File: config.mk
export PLATFORM = ihp-sg13g2
export DESIGN_NAME = alu_control_unit_flat
export DESIGN_NICKNAME = d
export VERILOG_FILES = /design/src/rtl/cu_pkg.sv /design/src/rtl/alu_control_unit_if.sv /design/src/rtl/cu_opcode_decode.sv /design/src/rtl/alu_control_unit.sv /design/src/flat_wrapper.sv
export SDC_FILE = /design/constraint.sdc
export NUM_CORES = 1
export LEC_CHECK = 0
export ABC_AREA = 1
export BUFFER_PORTS_ARGS = -buffer_cell sg13g2_buf_2
export CORE_MARGIN = 25
export CORE_UTILIZATION = 46
export DETAILED_ROUTE_END_ITERATION = 10
export PLACE_DENSITY_LB_ADDON = 0.3
export SLEW_MARGIN = 20
export SYNTH_ARGS = -nofsm -noshare
export SYNTH_HDL_FRONTEND = slang
export SYNTH_SLANG_ARGS = --single-unit
File: constraint.sdc
create_clock -name clk -period 1.7 [get_ports clk]
set_input_delay 0.34 -clock clk [delete_from_list [all_inputs] [get_ports clk]]
set_output_delay 0.34 -clock clk [all_outputs]
set_load 0.02 [all_outputs]
File: src/rtl/cu_pkg.sv
// rtl/cu_pkg.sv - shared states, bus bit map, opcodes and ALU codes for the control unit
package cu_pkg;

    typedef enum logic [3:0] {
        S_IDLE,
        S_T0,
        S_T1,
        S_T2,
        S_T3,
        S_T4,
        S_T5,
        S_HALT
    } cu_state_e;

    // Bit positions shared by enable and busSelect; R0-R15 occupy bits 0-15
    localparam int BIT_ZLO = 19;
    localparam int BIT_PC  = 20;
    localparam int BIT_MDR = 21;
    localparam int BIT_MAR = 22;
    localparam int BIT_IR  = 23;
    localparam int BIT_Z   = 24;
    localparam int BIT_Y   = 27;

    localparam int OPC_W      = 5;
    localparam int REG_IDX_W  = 4;
    localparam int ALU_CODE_W = 4;

    localparam logic [OPC_W-1:0] OPC_ADD  = 5'b00011;
    localparam logic [OPC_W-1:0] OPC_SUB  = 5'b00100;
    localparam logic [OPC_W-1:0] OPC_AND  = 5'b00101;
    localparam logic [OPC_W-1:0] OPC_OR   = 5'b00110;
    localparam logic [OPC_W-1:0] OPC_SHR  = 5'b00111;
    localparam logic [OPC_W-1:0] OPC_SHL  = 5'b01001;
    localparam logic [OPC_W-1:0] OPC_HALT = 5'b11011;

    localparam logic [ALU_CODE_W-1:0] ALU_NOP = 4'd0;
    localparam logic [ALU_CODE_W-1:0] ALU_ADD = 4'd1;
    localparam logic [ALU_CODE_W-1:0] ALU_SUB = 4'd2;
    localparam logic [ALU_CODE_W-1:0] ALU_AND = 4'd3;
    localparam logic [ALU_CODE_W-1:0] ALU_OR  = 4'd4;
    localparam logic [ALU_CODE_W-1:0] ALU_SHR = 4'd7;
    localparam logic [ALU_CODE_W-1:0] ALU_SHL = 4'd8;

endpackage

File: src/rtl/alu_control_unit_if.sv
// rtl/alu_control_unit_if.sv - datapath control interface between sequencer and datapath
interface alu_control_unit_if #(
    parameter int WORD_W   = 32,
    parameter int ALU_OP_W = 4
);
    logic [WORD_W-1:0]   ir;
    logic                mem_ready;
    logic [WORD_W-1:0]   enable;
    logic [WORD_W-1:0]   busSelect;
    logic                MR_Read;
    logic                inc_pc;
    logic [ALU_OP_W-1:0] Control_Signals;

    modport master (
        input  ir,
        input  mem_ready,
        output enable,
        output busSelect,
        output MR_Read,
        output inc_pc,
        output Control_Signals
    );

    modport slave (
        output ir,
        output mem_ready,
        input  enable,
        input  busSelect,
        input  MR_Read,
        input  inc_pc,
        input  Control_Signals
    );
endinterface

File: src/rtl/cu_opcode_decode.sv
// rtl/cu_opcode_decode.sv - combinational IR decode into ALU code, legality and register fields
module cu_opcode_decode
    import cu_pkg::*;
#(
    parameter int WORD_W = 32
) (
    input  logic [WORD_W-1:0]     ir,
    output logic [ALU_CODE_W-1:0] alu_op,
    output logic                  legal,
    output logic                  is_halt,
    output logic [REG_IDX_W-1:0]  ra,
    output logic [REG_IDX_W-1:0]  rb,
    output logic [REG_IDX_W-1:0]  rc
);
    logic [OPC_W-1:0] opcode;
    logic             unused_ir_low;

    assign opcode        = ir[31:27];
    assign ra            = ir[26:23];
    assign rb            = ir[22:19];
    assign rc            = ir[18:15];
    assign unused_ir_low = ^ir[14:0];

    // legal means "executes as an ALU op"; HALT is reported separately
    always_comb begin
        alu_op  = ALU_NOP;
        legal   = 1'b1;
        is_halt = 1'b0;
        case (opcode)
            OPC_ADD:  alu_op = ALU_ADD;
            OPC_SUB:  alu_op = ALU_SUB;
            OPC_AND:  alu_op = ALU_AND;
            OPC_OR:   alu_op = ALU_OR;
            OPC_SHR:  alu_op = ALU_SHR;
            OPC_SHL:  alu_op = ALU_SHL;
            OPC_HALT: begin
                legal   = 1'b0;
                is_halt = 1'b1;
            end
            default:  legal = 1'b0;
        endcase
    end
endmodule

File: src/rtl/alu_control_unit.sv
// rtl/alu_control_unit.sv - fetch/execute control sequencer; CU_STEP_EN adds single-step input
module alu_control_unit
    import cu_pkg::*;
#(
    parameter int WORD_W   = 32,
    parameter int ALU_OP_W = 4
) (
    input  logic                clk,
    input  logic                clr,
    input  logic                run,
`ifdef CU_STEP_EN
    input  logic                step,
`endif
    alu_control_unit_if.master  cu,
    output logic                done,
    output logic                halted,
    output logic                fault
);
    localparam logic [WORD_W-1:0] ONE = {{(WORD_W-1){1'b0}}, 1'b1};

    cu_state_e              state;
    cu_state_e              state_nx;
    logic                   fault_q;
    logic                   start_ok;
    logic [ALU_CODE_W-1:0]  alu_op;
    logic                   legal;
    logic                   is_halt;
    logic [REG_IDX_W-1:0]   ra;
    logic [REG_IDX_W-1:0]   rb;
    logic [REG_IDX_W-1:0]   rc;

    cu_opcode_decode #(.WORD_W(WORD_W)) u_decode (
        .ir      (cu.ir),
        .alu_op  (alu_op),
        .legal   (legal),
        .is_halt (is_halt),
        .ra      (ra),
        .rb      (rb),
        .rc      (rc)
    );

`ifdef CU_STEP_EN
    logic step_q;

    always_ff @(posedge clk or negedge clr) begin
        if (!clr) begin
            step_q <= 1'b0;
        end else begin
            step_q <= step;
        end
    end

    assign start_ok = run & step & ~step_q;
`else
    assign start_ok = run;
`endif

    always_ff @(posedge clk or negedge clr) begin
        if (!clr) begin
            state   <= S_IDLE;
            fault_q <= 1'b0;
        end else begin
            state <= state_nx;
            if (state == S_T3 && !legal && !is_halt) begin
                fault_q <= 1'b1;
            end
        end
    end

    always_comb begin
        state_nx = state;
        case (state)
            S_IDLE: if (start_ok) state_nx = S_T0;
            S_T0:   state_nx = S_T1;
            S_T1:   if (cu.mem_ready) state_nx = S_T2;
            S_T2:   state_nx = S_T3;
            S_T3:   state_nx = legal ? S_T4 : S_HALT;
            S_T4:   state_nx = S_T5;
`ifdef CU_STEP_EN
            S_T5:   state_nx = S_IDLE;
`else
            S_T5:   state_nx = run ? S_T0 : S_IDLE;
`endif
            S_HALT: state_nx = S_HALT;
            default: state_nx = S_IDLE;
        endcase
    end

    // Outputs depend only on state (and decoded ir fields), so clr clears them without a clock
    always_comb begin
        cu.enable          = '0;
        cu.busSelect       = '0;
        cu.MR_Read         = 1'b0;
        cu.inc_pc          = 1'b0;
        cu.Control_Signals = '0;
        done               = 1'b0;
        case (state)
            S_T0: begin
                cu.busSelect = ONE << BIT_PC;
                cu.enable    = (ONE << BIT_MAR) | (ONE << BIT_PC);
                cu.inc_pc    = 1'b1;
            end
            S_T1: begin
                cu.MR_Read = 1'b1;
                cu.enable  = ONE << BIT_MDR;
            end
            S_T2: begin
                cu.busSelect = ONE << BIT_MDR;
                cu.enable    = ONE << BIT_IR;
            end
            S_T3: begin
                if (legal) begin
                    cu.busSelect = ONE << rb;
                    cu.enable    = ONE << BIT_Y;
                end
            end
            S_T4: begin
                cu.busSelect       = ONE << rc;
                cu.enable          = ONE << BIT_Z;
                cu.Control_Signals = ALU_OP_W'(alu_op);
            end
            S_T5: begin
                cu.busSelect = ONE << BIT_ZLO;
                cu.enable    = ONE << ra;
                done         = 1'b1;
            end
            default: ;
        endcase
    end

    assign halted = (state == S_HALT);
    assign fault  = fault_q;

endmodule
File: src/flat_wrapper.sv
// flat-port wrapper written by rule: the top's interface ports become plain ports
module alu_control_unit_flat import cu_pkg::*;
#(
    parameter int WORD_W   = 32,
    parameter int ALU_OP_W = 4
)
  (clk, clr, run, done, halted, fault, cu_ir, cu_mem_ready, cu_enable, cu_busSelect, cu_MR_Read, cu_inc_pc, cu_Control_Signals);
  alu_control_unit_if #(.WORD_W(WORD_W), .ALU_OP_W(ALU_OP_W)) cu_i ();
  input  logic clk;
  input  logic clr;
  input  logic run;
  output logic done;
  output logic halted;
  output logic fault;
  input wire logic [$bits(cu_i.ir)-1:0] cu_ir;
  input wire logic [$bits(cu_i.mem_ready)-1:0] cu_mem_ready;
  output wire logic [$bits(cu_i.enable)-1:0] cu_enable;
  output wire logic [$bits(cu_i.busSelect)-1:0] cu_busSelect;
  output wire logic [$bits(cu_i.MR_Read)-1:0] cu_MR_Read;
  output wire logic [$bits(cu_i.inc_pc)-1:0] cu_inc_pc;
  output wire logic [$bits(cu_i.Control_Signals)-1:0] cu_Control_Signals;
  assign cu_i.ir = cu_ir;
  assign cu_i.mem_ready = cu_mem_ready;
  assign cu_enable = cu_i.enable;
  assign cu_busSelect = cu_i.busSelect;
  assign cu_MR_Read = cu_i.MR_Read;
  assign cu_inc_pc = cu_i.inc_pc;
  assign cu_Control_Signals = cu_i.Control_Signals;
  alu_control_unit #(.WORD_W(WORD_W), .ALU_OP_W(ALU_OP_W)) u_core (.clk(clk), .clr(clr), .run(run), .cu(cu_i), .done(done), .halted(halted), .fault(fault));
endmodule
# ---- Word-level counts from Yosys, hierarchy flattened
# Index checks and enable logic that the tools add are counted.
dict set report totals {
  reg_bits 5
  in_bits 36
  output_inout_bits 73
  word_cells 44
}
dict set report op_classes {
  n_eq_ne 16
  shifts 3
  n_mux 16
  n_reduce_logical 7
}
# operator n
set ops {}
lappend ops {{$pmux W32 S6} 1}
lappend ops {{$pmux W32 S5} 1}
lappend ops {{$shl A1 B4 Y32 const A} 3}
lappend ops {{$mux W32} 1}
lappend ops {{$pmux W4 S8} 1}
lappend ops {{$mux W28} 1}
lappend ops {{$pmux W4 S6} 1}
lappend ops {{$eq A5 B3 Y1 const B} 4}
lappend ops {{$eq A4 B3 Y1 const B} 4}
lappend ops {{$mux W4} 3}
lappend ops {{$eq A4 B2 Y1 const B} 2}
lappend ops {{$mux W1} 6}
lappend ops {{$reduce_or A6 Y1} 1}
lappend ops {{$eq A5 B2 Y1 const B} 1}
lappend ops {{$eq A5 B4 Y1 const B} 1}
lappend ops {{$eq A5 B5 Y1 const B} 1}
lappend ops {{$eq A4 B1 Y1 const B} 1}
lappend ops {{$logic_not A4 Y1} 1}
lappend ops {{$ne A2 B2 Y1 const B} 2}
lappend ops {{$logic_and A1 B1 Y1} 2}
lappend ops {{$logic_not A1 Y1} 2}
lappend ops {{$mux W2} 1}
lappend ops {{$reduce_and A2 Y1} 1}

# ---- Logic depth before layout (Yosys ltp)
# Gate-level depths: netlist (run 1).
dict set report depth {
  ltp_word 6
  mapped_depth 8
  ltp_nobuf 6
}

# ---- By module
# From an unflattened synthesis (run 1), not the netlist that was laid out.
dict set report hier_totals {
  cells_unflattened 222
  area_unflattened_um2 2012.2
}
# module instances cells_each area_each_um2 seq_area_each_um2
set by_module_without_submodules {}
lappend by_module_without_submodules {alu_control_unit 1 192 1772.7 196.0}
lappend by_module_without_submodules {cu_opcode_decode 1 30 239.5 0.0}

# ---- Least setup slack after synthesis (run 1)
# No wires, ideal clock.
dict set report synth_timing {
  path_type {input-to-output}
  from {input cu_ir[24]}
  to {output cu_enable[10]}
  t_arrival_ns 0.952
  t_required_ns 1.360
  slack_ns 0.408
  cell_stages 3
  n_path_buf 1
  cell_sequence {buf_1 > inv_1 > nor4_1}
}
dict set report synth_via {
  elab_chain_len 2
}
# item line_no
set synth_rtl {}
lappend synth_rtl {{start: declaration} flat_wrapper.sv:15} ;# input wire logic [$bits(cu_i.ir)-1:0] cu_ir;
lappend synth_rtl {{$shl A1 B4 Y32} alu_control_unit.sv:124} ;# cu.enable = ONE << ra;
lappend synth_rtl {{$pmux W32 S6} alu_control_unit.sv:97} ;# case (state)
lappend synth_rtl {{end: declaration} flat_wrapper.sv:17} ;# output wire logic [$bits(cu_i.enable)-1:0] cu_enable;
# No other way between the ends.

# ---- Final worst setup path (run 1)
dict set report layout_timing {
  from {input cu_ir[31]}
  to {output cu_busSelect[13]}
}
dict set report layout_via {
  elab_chain_len 5
  word_cells_on_any_way 10
}
# item line_no
set layout_rtl {}
lappend layout_rtl {{$eq A5 B4 Y1, or another cell as far along} cu_opcode_decode.sv:29} ;# case (opcode)
lappend layout_rtl {{$reduce_or A6 Y1 (no line) *} -}
lappend layout_rtl {{$mux W1 *} cu_opcode_decode.sv:29}
lappend layout_rtl {{$mux W32 *} alu_control_unit.sv:112} ;# if (legal) begin
lappend layout_rtl {{$pmux W32 S5 *} alu_control_unit.sv:97}
lappend layout_rtl {{end: declaration} flat_wrapper.sv:18} ;# output wire logic [$bits(cu_i.busSelect)-1:0] cu_busSelect;
# Every way passes the cells marked *; elsewhere a longest branch is shown, timed or not.

==> results of run 1 <==
==> cells by family (layout without fill, tap and decap cells) <==
| family | after synthesis | count (layout) | synth area share, % |
|---|---|---|---|
| flops | 4 | 4 | 9.574 |
| buf+inv | 65 | 110 | 31.74 |
| simple gates | 118 | 118 | 56.12 |
| compound gates | 5 | 5 | 2.216 |
| other cells | 1 | 23 | 0.3546 |
==> worst min path at each step <==
stage                                   startpoint                  endpoint  slack, ps  depth (start not counted)
after floorplan           u_core.fault$_DFFE_PN0P_  u_core.fault$_DFFE_PN0P_        320                          2
after global placement    u_core.fault$_DFFE_PN0P_  u_core.fault$_DFFE_PN0P_        280                          2
after detailed placement  u_core.fault$_DFFE_PN0P_  u_core.fault$_DFFE_PN0P_        270                          2
after CTS                 u_core.fault$_DFFE_PN0P_  u_core.fault$_DFFE_PN0P_        280                          2
after global routing      u_core.fault$_DFFE_PN0P_  u_core.fault$_DFFE_PN0P_        310                          2
final                     u_core.fault$_DFFE_PN0P_  u_core.fault$_DFFE_PN0P_        280                          2
==> worst reg2reg max path: stages (launching register included) <==
cell      delay [ps]
dfrbpq_1         330
inv_8             50
nor3_2           220
nand4_1          170
nand2_1           50
==> report_power, final <==
group          switching (W)  internal (W)
Sequential         0.0000520      0.000177
Clock              0.0000221     0.0000344
Combinational       0.000311      0.000156
Total               0.000385      0.000367
==> through the flow <==
| step | util (%) | area, sq um |
|---|---|---|
| after global placement | 57.54 | 2449 |
| final | 58.18 | 2477 |
| after CTS | 58.18 | 2477 |
| after floorplan | - | 2206 |
| after global routing | 58.18 | 2477 |
| after detailed placement | 57.54 | 2449 |
==> state kept, by name (all words and copies together), names as in the netlist <==
signal	flops
u_core.fault	1
u_core.state	3
==> layout by cell type, fill, tap and decap left out, drive strengths merged <==
| master | n |
|---|---|
| buf | 89 |
| nor4 | 34 |
| nand2 | 25 |
| tielo | 23 |
| inv | 21 |
| nand3 | 19 |
| nand4 | 17 |
| nor2 | 10 |
| nor3 | 6 |
| a21oi | 4 |
| dfrbpq | 4 |
| nor2b | 4 |
| and2 | 1 |
| nand2b | 1 |
| o21ai | 1 |
| nand3b | 1 |
==> routing by layer <==
layer | up-vias | wire, um
Metal1 | 765 | -
Metal2 | 646 | 3346
Metal3 | 31 | 2794
Metal4 | 0 | 143
Metal5 | - | 0
==> final cells by class <==
cell class                      instances  area [sq um]
Clock buffer                            3         27.22
Fill cell                             300          1780
Inverter                               21         141.5
Multi-Input combinational cell        123          1194
Sequential cell                         4         196.0
Tie cell                               23         166.9
Timing Repair Buffer                   86         751.2
==> impl_results.md, run 1 <==
- Status: finished, final reports clean
- Die Span Y: 116.7 um
- Reg2Reg Setup Slack: 770 ps
- CP bufs+invs: 3
- Crit-path max FO: 7
- Tap cells: 0
- Final setup vio count: 0
- Count of cell types in the netlist: 26
- Pre-CTS setup slack: about 83 ps
- Tot Pwr: 0.0007520 W
- Final worst-path cycle share: 95.37%
- Largest delay share family, worst path: simple AND/OR/NAND/NOR gates
- Post-Syn Area: 2047 sq um
- Row cnt: 17
- Setup CP Type: input port to output pin
- Pin count of the biggest net entering global routing: 9
- Number of diodes: 0
- Maximum VDD drop: 0.001654 V
- Clk slew on worst S/H paths: 30 ps
- Synth area leaders: nor4_1 18%, buf_1 11%, dfrbpq_1 9.6%, nand4_1 9.0%, nand3_1 8.4%
- Num ports: between 100 and 150
- Clk_skew: 1.279 ps
- Clock sinks: 4
- Count of pins over their slew limit: 0
- H-tree depth: 1
- # DRC: 0
- Area Growth Syn to Fin: 21.01%
- Routability cong.: just under 0.6
- R2R cell count: 4
- Starting Density: between 40% and 50%
- Fraction of final layout cells with drive strength greater than 1: 35.38%
- Cell mode on critical path: nand3_1
- Worst path slowest cell: nand3_1
- Final min period: roughly 1600 ps
- WP data arrival: 1280 ps
- Top-count cell post-synth: nor4_1
- Type of origin of the critical path: input port
- Fmax: 616.8 MHz
- Flip-flop and latch count after synthesis: 4
- Most frequent cells after synthesis: 34 x nor4_1, 32 x buf_1, 23 x nand2_1
- Drt first-iter violations: 87
- CP Capture Point: cu_busSelect[13]
- Num CTS Buffers: 3
- RR Endpoint: u_core.fault$_DFFE_PN0P_
- CTS Root Cell: buf_2
- Synth Instances: 193
- Warnings, synthesis: 1
- Drt wl/cell: 24.17 um
- Syn_area_per_cell: 10.60 sq um
- CP Depth: 8
- Total Routed Length: 6284 um
- Metal2 GRT Util: 15.51%
- Worst skew pair latency: 130 ps
- Fin Setup TNS: 0 ps
- Gr ovfl total: 0
- Metal3 Use GR: about a tenth
- Final hold slack: 278.6 ps
- Least-Margin Pin Slew: 260.8 ps
- Clk buf depth: 2
- Most area-hungry cell type in the Yosys netlist: nor4_1
- Buffers on Ports: 70
- Via count: 1442
- Max_cap viols: 0
- Power per cell area: approximately 300 nW/um^2
- Reg2reg start: u_core.state[2]$_DFFE_PN0P_
- DP HPWL: 5403 um
- CP startpoint: cu_ir[31]
- DRT antenna net count: 0
- Non-filler instance count after layout: 260
- GR peak layer: Metal2
- Post-synth top flop: dfrbpq_1
- Worst hold-check path type: register to register
- Worst slew margin: 89.60%
- Core area: between 4000 and 5000 sq um
- Initial antenna violation count: 0
- Hold Buf Count CTS: 0
- Global-route wire length before repair: 9417 um
- Routing usage on Metal4: 0.1701%
- Placed cells: 257
- Register area share after synthesis: 9.574%
- Worst endpoint required time: 1360 ps
- Worst Setup End Kind: output pin
- Worst path cell trace: buf_2, nor2_1, nand3_1, nand3_1, buf_1, nand3_1, nand2_1, buf_2
- Fin. Hold Viols: 0
- Slowest cell delay on critical path: 170 ps
- Pins over their fanout limit: 0
- Tot GR Track Use: 6.091%
- Post-CTS setup buffer count: 0
- Die Wd: 116.7 um
- RSZ-0062 raised after global routing: false
- Vias in the first global route: about 1400
- CTS tree: done
- Nets: approximately 300
- Leak: around 110 nW
- Fin worst setup slack: 78.67 ps
- Vias/cell: 5.546
- Yosys top cell area share: 18.09%
- Die area: 13620 sq um
- Pre-antenna DRT Iters: 4
- Post-CTS Resized: 0
Note: power is estimated with default switching activity, not from simulation.
==> inputs of run 2 (changes only) <==
--- a/config.mk
+++ b/config.mk
@@ -8,10 +8,11 @@
 export ABC_AREA = 1
 export BUFFER_PORTS_ARGS = -buffer_cell sg13g2_buf_2
 export CORE_MARGIN = 25
-export CORE_UTILIZATION = 46
+export CORE_UTILIZATION = 45
 export DETAILED_ROUTE_END_ITERATION = 10
 export PLACE_DENSITY_LB_ADDON = 0.3
 export SLEW_MARGIN = 20
 export SYNTH_ARGS = -nofsm -noshare
 export SYNTH_HDL_FRONTEND = slang
+export SYNTH_HIERARCHICAL = 1
 export SYNTH_SLANG_ARGS = --single-unit
==> run 2 against run 1 <==
Effect of this change: die area grew 0.29%; largest power group unchanged; sequential cell count is the same; critical path type unchanged; register-to-register slack gained 110 ps; count of clock-buffer cells in the layout is the same; critical endpoint is now cu_busSelect[2]; first-iteration DRC count shrank 3.4%; core utilization grew 1.1 points; sequential share of layout area shrank 0.15 points; synthesized area shrank 1.7%; global-route usage shrank 0.38 points; critical path depth grew 3; setup slack gained 60 ps; clock skew shrank 0.74 ps.
==> impl_results.md, run 2 <==
- Synth Instances: 222
- Synth area leaders: nand2_1 17%, buf_1 15%, nor3_1 14%, nand2_2 11%, dfrbpq_1 9.7%
- Num ports: between 100 and 150
- Core area: 4257 sq um
- Fin. Hold Viols: 0
- Final worst-path cycle share: 91.82%
- Vias in the first global route: 1318
- Nets: between 300 and 400
- Number of diodes: 0
- Top-count cell post-synth: nand2_1
- RSZ-0062 raised after global routing: false
- Pre-antenna DRT Iters: 4
- Most area-hungry cell type in the Yosys netlist: nand2_1
- Worst endpoint required time: 1360 ps
- Power per cell area: 305.1 nW/um^2
- Clock sinks: 4
- Tap cells: 0
- Leak: 115.7 nW
- Post-Syn Area: 2012 sq um
- Buffers on Ports: 70
- Most common cell after layout, fill and taps aside: buf_2
- DP HPWL: 5354 um
- Worst Setup End Kind: output pin
- Global-route wire length before repair: around 8800 um
- Count of cell types in the netlist: 23
- Row cnt: 17
- Worst skew pair latency: 130 ps
- Die area: 13660 sq um
- Register area: 196.0 sq um
- WP data arrival: 1220 ps
- Max_cap viols: 0
- Tot GR Track Use: approximately 5.7%
- Hold Buf Count CTS: 0
- Pin count of the biggest net entering global routing: 9
- Via count: 1279
- Worst path slowest cell: buf_2
- Cell mode on critical path: buf_2
- Die Wd: 116.9 um
- Final setup vio count: 0
- Fraction of final layout cells with drive strength greater than 1: approximately two fifths
- Clk buf depth: 2
- Die Span Y: 116.9 um
- Sw power: 0.0003766 W
- CTS tree: done
- Least-Margin Pin Slew: 221.9 ps
- H-tree depth: 1
- Syn_area_per_cell: 9.064 sq um
- Initial antenna violation count: 0
- Status: finished, final reports clean
- Register area share after synthesis: about a tenth
- Most frequent cells after synthesis: 46 x nand2_1, 42 x buf_1, 30 x nor3_1
- Warnings, synthesis: 5
- Combinational power share: between 60% and 70%
- Most flops, register: u_core/state
- Tot Pwr: 0.0007701 W
- Switch share: 48.90%
- Pre-CTS setup slack: 78.99 ps
- Type of origin of the critical path: input port
- Worst hold-check path type: register to register
- Routability cong.: 0.5738
- Yosys top cell area share: 16.59%
- Flop pwr share: 28.1%
- Fin worst setup slack: roughly 140 ps
- Pins over their fanout limit: 0
- Vias/cell: 4.584
- Multi-input logic area: 1292 sq um
- Drt wl/cell: about 21 um
- Crit-path max FO: 8
- Most frequent cells in the layout: 74 x buf_2, 46 x nand2_1, 30 x nor3_1, 23 x tielo, 22 x nor2_1
- Post-synth top flop: dfrbpq_1
- Total Routed Length: 5917 um
- Count of pins over their slew limit: 0
- DRT antenna net count: 0
- CTS Root Cell: buf_2
- # fillers: 286
- Flip-flop and latch count after synthesis: 4
- Max reg flops: 3
- Gr ovfl total: 0
- Area Growth Syn to Fin: 25.43%
- Setup CP Type: input port to output pin
- Clock power frac: 7.4%
- Worst slew margin: 91.15%
- Final min period: 1561 ps
- Power Internal: 0.0003934 W
- Maximum VDD drop: 0.002432 V
- Fmax: approximately 640 MHz
- Num CTS Buffers: 3
- Drt first-iter violations: 84
- Starting Density: 47.27%
- Clk_skew: 0.5439 ps
- Fin Setup TNS: 0 ps
- Worst path cell trace: buf_2, inv_4, nor2_2, nand3_1, nand3_1, inv_1, nor3_2, buf_2, nand2_1, nand2_1, buf_2
- Slowest cell delay on critical path: 160 ps
- # DRC: 0
- Clk slew on worst S/H paths: 30 ps
run 2: cell count changes after synthesis, sizes merged, moves of 7 or more:
cell | before | now
nand3 | 19 | 12
nand2 | 25 | 66
nand4 | 17 | 0
nor3 | 6 | 31
nor2 | 10 | 27
nor4 | 34 | 0
run 2: final timing paths:
kind | slack (ps) | to | cells past startpoint | start
setup / recovery | 140 | cu_busSelect[2] | 11 | cu_ir[27]
hold / removal | 280 | u_core/fault$_DFFE_PN0P_ | 1 | u_core/fault$_DFFE_PN0P_
setup reg to reg | 880 | u_core/state[1]$_DFFE_PN0P_ | 4 | u_core/state[0]$_DFFE_PN0P_
hold reg to reg | 280 | u_core/fault$_DFFE_PN0P_ | 1 | u_core/fault$_DFFE_PN0P_
max in group asynchronous | 1270 | u_core/state[1]$_DFFE_PN0P_ | 1 | clr
min in group asynchronous | 410 | u_core/fault$_DFFE_PN0P_ | 1 | clr
run 2: layout make-up:
cell class	instances	share of cell area [%]
multi-input cells	148	51.19
flip-flops and latches	4	7.764
repair buffers	79	28.11
inverters	22	5.248
tie cells	23	6.614
clock buffers	3	1.078
run 2: metal layers:
| metal | up-vias | GRT usage, % | routed length (um) |
|---|---|---|---|
| Metal5 | - | 0 | 0 |
| Metal4 | 0 | 0 | 12 |
| Metal3 | 4 | 9.298 | 2655 |
| Metal2 | 536 | 14.08 | 3249 |
| Metal1 | 739 | - | - |
run 2: metrics by stage:
step	instances	util [%]	instance area, sq um	hold WS [ps]
after detailed placement	273	57.93	2466	277.2
after global placement	273	57.93	2466	272.0
after floorplan	244	-	2172	325.3
final	279	59.29	2524	284.0
after global routing	279	59.29	2524	295.0
after CTS	276	58.57	2493	285.3
run 2: worst max-delay path: cells and delay by family:
kind,cells,cell delay (ps)
AND/OR/NAND/NOR,6,450
buffers and inverters,5,420
run 2: logic make-up after synthesis:
family	synth area share, %
simple gates	62.31
compound gates	0.9017
mux	0.9919
buf+inv	25.70
flops	9.739
other cells	0.3607
run 2: power by group through the flow:
stage	Sequential [W]	Combinational, W	Clock (W)
after floorplan	0.000214	0.000378	0
after detailed placement	0.000218	0.000482	0
after global routing	0.000224	0.000545	0.0000626
after CTS	0.000217	0.000483	0.0000575
final	0.000216	0.000497	0.0000567
after global placement	0.000217	0.000475	0
run 2: repair_timing:
item                                   4_1_cts  5_1_grt
endpoints found under the hold margin        0        0
setup endpoints to repair                    0       12
setup buffers                                0        3
resized for setup                            0        1
==> inputs of run 3 (changes only) <==
--- a/config.mk
+++ b/config.mk
@@ -6,8 +6,7 @@
 export NUM_CORES = 1
 export LEC_CHECK = 0
 export ABC_AREA = 1
-export BUFFER_PORTS_ARGS = -buffer_cell sg13g2_buf_2
-export CORE_MARGIN = 25
+export BUFFER_PORTS_ARGS = -buffer_cell sg13g2_buf_4
 export CORE_UTILIZATION = 45
 export DETAILED_ROUTE_END_ITERATION = 10
 export PLACE_DENSITY_LB_ADDON = 0.3
==> run 3 against run 2 <==
Effect of this change: sequential power barely moved; cell count fell by 0.72%; register-to-register slack barely moved; clock skew barely moved; global-route usage rose by 1.2 points; maximum frequency fell by 1.5%; first-iteration DRC count fell by 27%; hold slack improved by 15 ps; setup slack got worse by 23 ps; combinational power rose by 9.5%; largest cell class unchanged.
==> impl_results.md, run 3 (synthesis results as in run 2) <==
- Starting Density: a little under half
- Core area: ~4300 sq um
- H-tree depth: 1
- RSZ-0062 raised after global routing: false
- Reg2Reg Setup Slack: 880 ps
- Worst hold-check path type: register to register
- Power per cell area: 283.2 nW/um^2
- Final min period: 1584 ps
- CTS Root Cell: buf_2
- Reg2reg start: u_core/state[0]$_DFFE_PN0P_
- Register area: around 200 sq um
- Pin count of the biggest net entering global routing: 9
- Design Area, Final: 2883 sq um
- CP Capture Point: cu_busSelect[2]
- Worst slew margin: 88.39%
- Setup CP Type: input port to output pin
- R2R cell count: 4
- Most common cell after layout, fill and taps aside: buf_4
- Num ports: 109
- Status: finished, final reports clean
- Final hold slack: approximately 300 ps
- Clk buf depth: 2
- Fin Setup TNS: 0 ps
- Num CTS Buffers: 3
- Die Span Y: 101.9 um
- Fin. Hold Viols: 0
- Vias in the first global route: 1370
- Tap cells: 0
- Fraction of final layout cells with drive strength greater than 1: between 30% and 40%
- CP Depth: 11
- Final worst-path cycle share: slightly above 90%
- Slowest cell delay on critical path: around 160 ps
- Pre-CTS setup slack: 67.71 ps
- CTS tree: done
- Clk slew on worst S/H paths: 30 ps
- Leak: 105.9 nW
- Type of origin of the critical path: input port
- Multi-input logic area: about 1300 sq um
- Number of diodes: 0
- Most flops, register: u_core/state
- Fin worst setup slack: 116.1 ps
- Via count: 1296
- Worst Setup End Kind: output pin
- Die Wd: approximately 100 um
- Area Growth Syn to Fin: 43.28%
- Largest delay share family, worst path: simple AND/OR/NAND/NOR gates
- Vias/cell: ~4.7
- Worst path cell trace: buf_4, inv_4, nor2_2, nand3_1, nand3_1, inv_1, nor3_2, buf_2, nand2_1, nand2_1, buf_4
- Clk_skew: 0.7174 ps
- DP HPWL: 4735 um
- DRT antenna net count: 0
- Tot Pwr: 0.0008166 W
- Buffers on Ports: 70
- Fmax: 631.3 MHz
- Pins over their fanout limit: 0
- RR Endpoint: u_core/state[1]$_DFFE_PN0P_
- Clock sinks: 4
- Worst path slowest cell: buf_2
- Gr ovfl total: 0
- Most frequent cells in the layout: 70 x buf_4, 46 x nand2_1, 30 x nor3_1, 23 x tielo, 22 x nor2_1
- Hold Buf Count CTS: 0
- Tot GR Track Use: slightly below 7%
- Max_cap viols: 0
- Worst endpoint required time: around 1400 ps
- Maximum VDD drop: around 0.0014 V
- Placed instance area: between 2000 and 3000 sq um
- Count of pins over their slew limit: 0
- Die area: 10380 sq um
- Max reg flops: 3
- WP data arrival: 1240 ps
- Worst skew pair latency: 130 ps
- Crit-path max FO: 6
- Nets: 315
- # fillers: 248
- CP bufs+invs: 5
- Global-route wire length before repair: 8301 um
- Least-Margin Pin Slew: 291.0 ps
- # DRC: 0
- Drt first-iter violations: 61
- Final setup vio count: 0
- Total Routed Length: 5232 um
- Row cnt: 17
- Initial antenna violation count: 0
- Routability cong.: 0.5701
- Drt wl/cell: approximately 19 um
- Pre-antenna DRT Iters: 4
- CP startpoint: cu_ir[27]
## run 3: changes by cell type in the layout (fill, tap and decap cells not counted), sizes merged
cell	delta
buf	-2
## run 3: area by class of cell
type                    count  area share [%]
clock buffers               3          0.9440
repair buffers             77           37.07
flip-flops and latches      4           6.797
multi-input cells         148           44.81
inverters                  22           4.594
tie cells                  23           5.790
## run 3: through the flow
| step | instances | util (%) |
|---|---|---|
| after detailed placement | 274 | 67.05 |
| after global placement | 274 | 67.05 |
| final | 277 | 67.73 |
| after floorplan | 244 | - |
| after CTS | 277 | 67.69 |
| after global routing | 277 | 67.73 |
## run 3: timing repair
action | 4_1_cts | 5_1_grt
setup buffers | 0 | 0
resized for setup | 0 | 1
hold endpoints to repair | 0 | 0
endpoints found under the setup margin | 0 | 1
## run 3: worst min-delay path by stage
stage | startpoint | end | slack, ps | depth (start not counted)
2_1_floorplan | u_core/fault$_DFFE_PN0P_ | u_core/fault$_DFFE_PN0P_ | 330 | 1
5_1_grt | u_core/fault$_DFFE_PN0P_ | u_core/fault$_DFFE_PN0P_ | 330 | 1
3_3_place_gp | u_core/fault$_DFFE_PN0P_ | u_core/fault$_DFFE_PN0P_ | 280 | 1
4_1_cts | u_core/fault$_DFFE_PN0P_ | u_core/fault$_DFFE_PN0P_ | 310 | 1
3_5_place_dp | u_core/fault$_DFFE_PN0P_ | u_core/fault$_DFFE_PN0P_ | 310 | 1
6_report | u_core/fault$_DFFE_PN0P_ | u_core/fault$_DFFE_PN0P_ | 300 | 1
## run 3: layer usage
metal   wire [um]  GRT usage, %
Metal3       2344         11.10
Metal2       2853         17.51
Metal5          0             0
Metal4         34             0
## run 3: worst register-to-register path, delay by kind of cell (launching register included)
family	cells	stage delay, ps
AO/OA/AOI/OAI	1	70
AND/OR/NAND/NOR	1	150
flip-flops	1	180
buffers and inverters	2	300
## run 3: where the power goes
part / internal (W) / switching [W]
combinational: 0.000232 / 0.000312
clock: 0.0000343 / 0.0000215
sequential: 0.000183 / 0.0000339
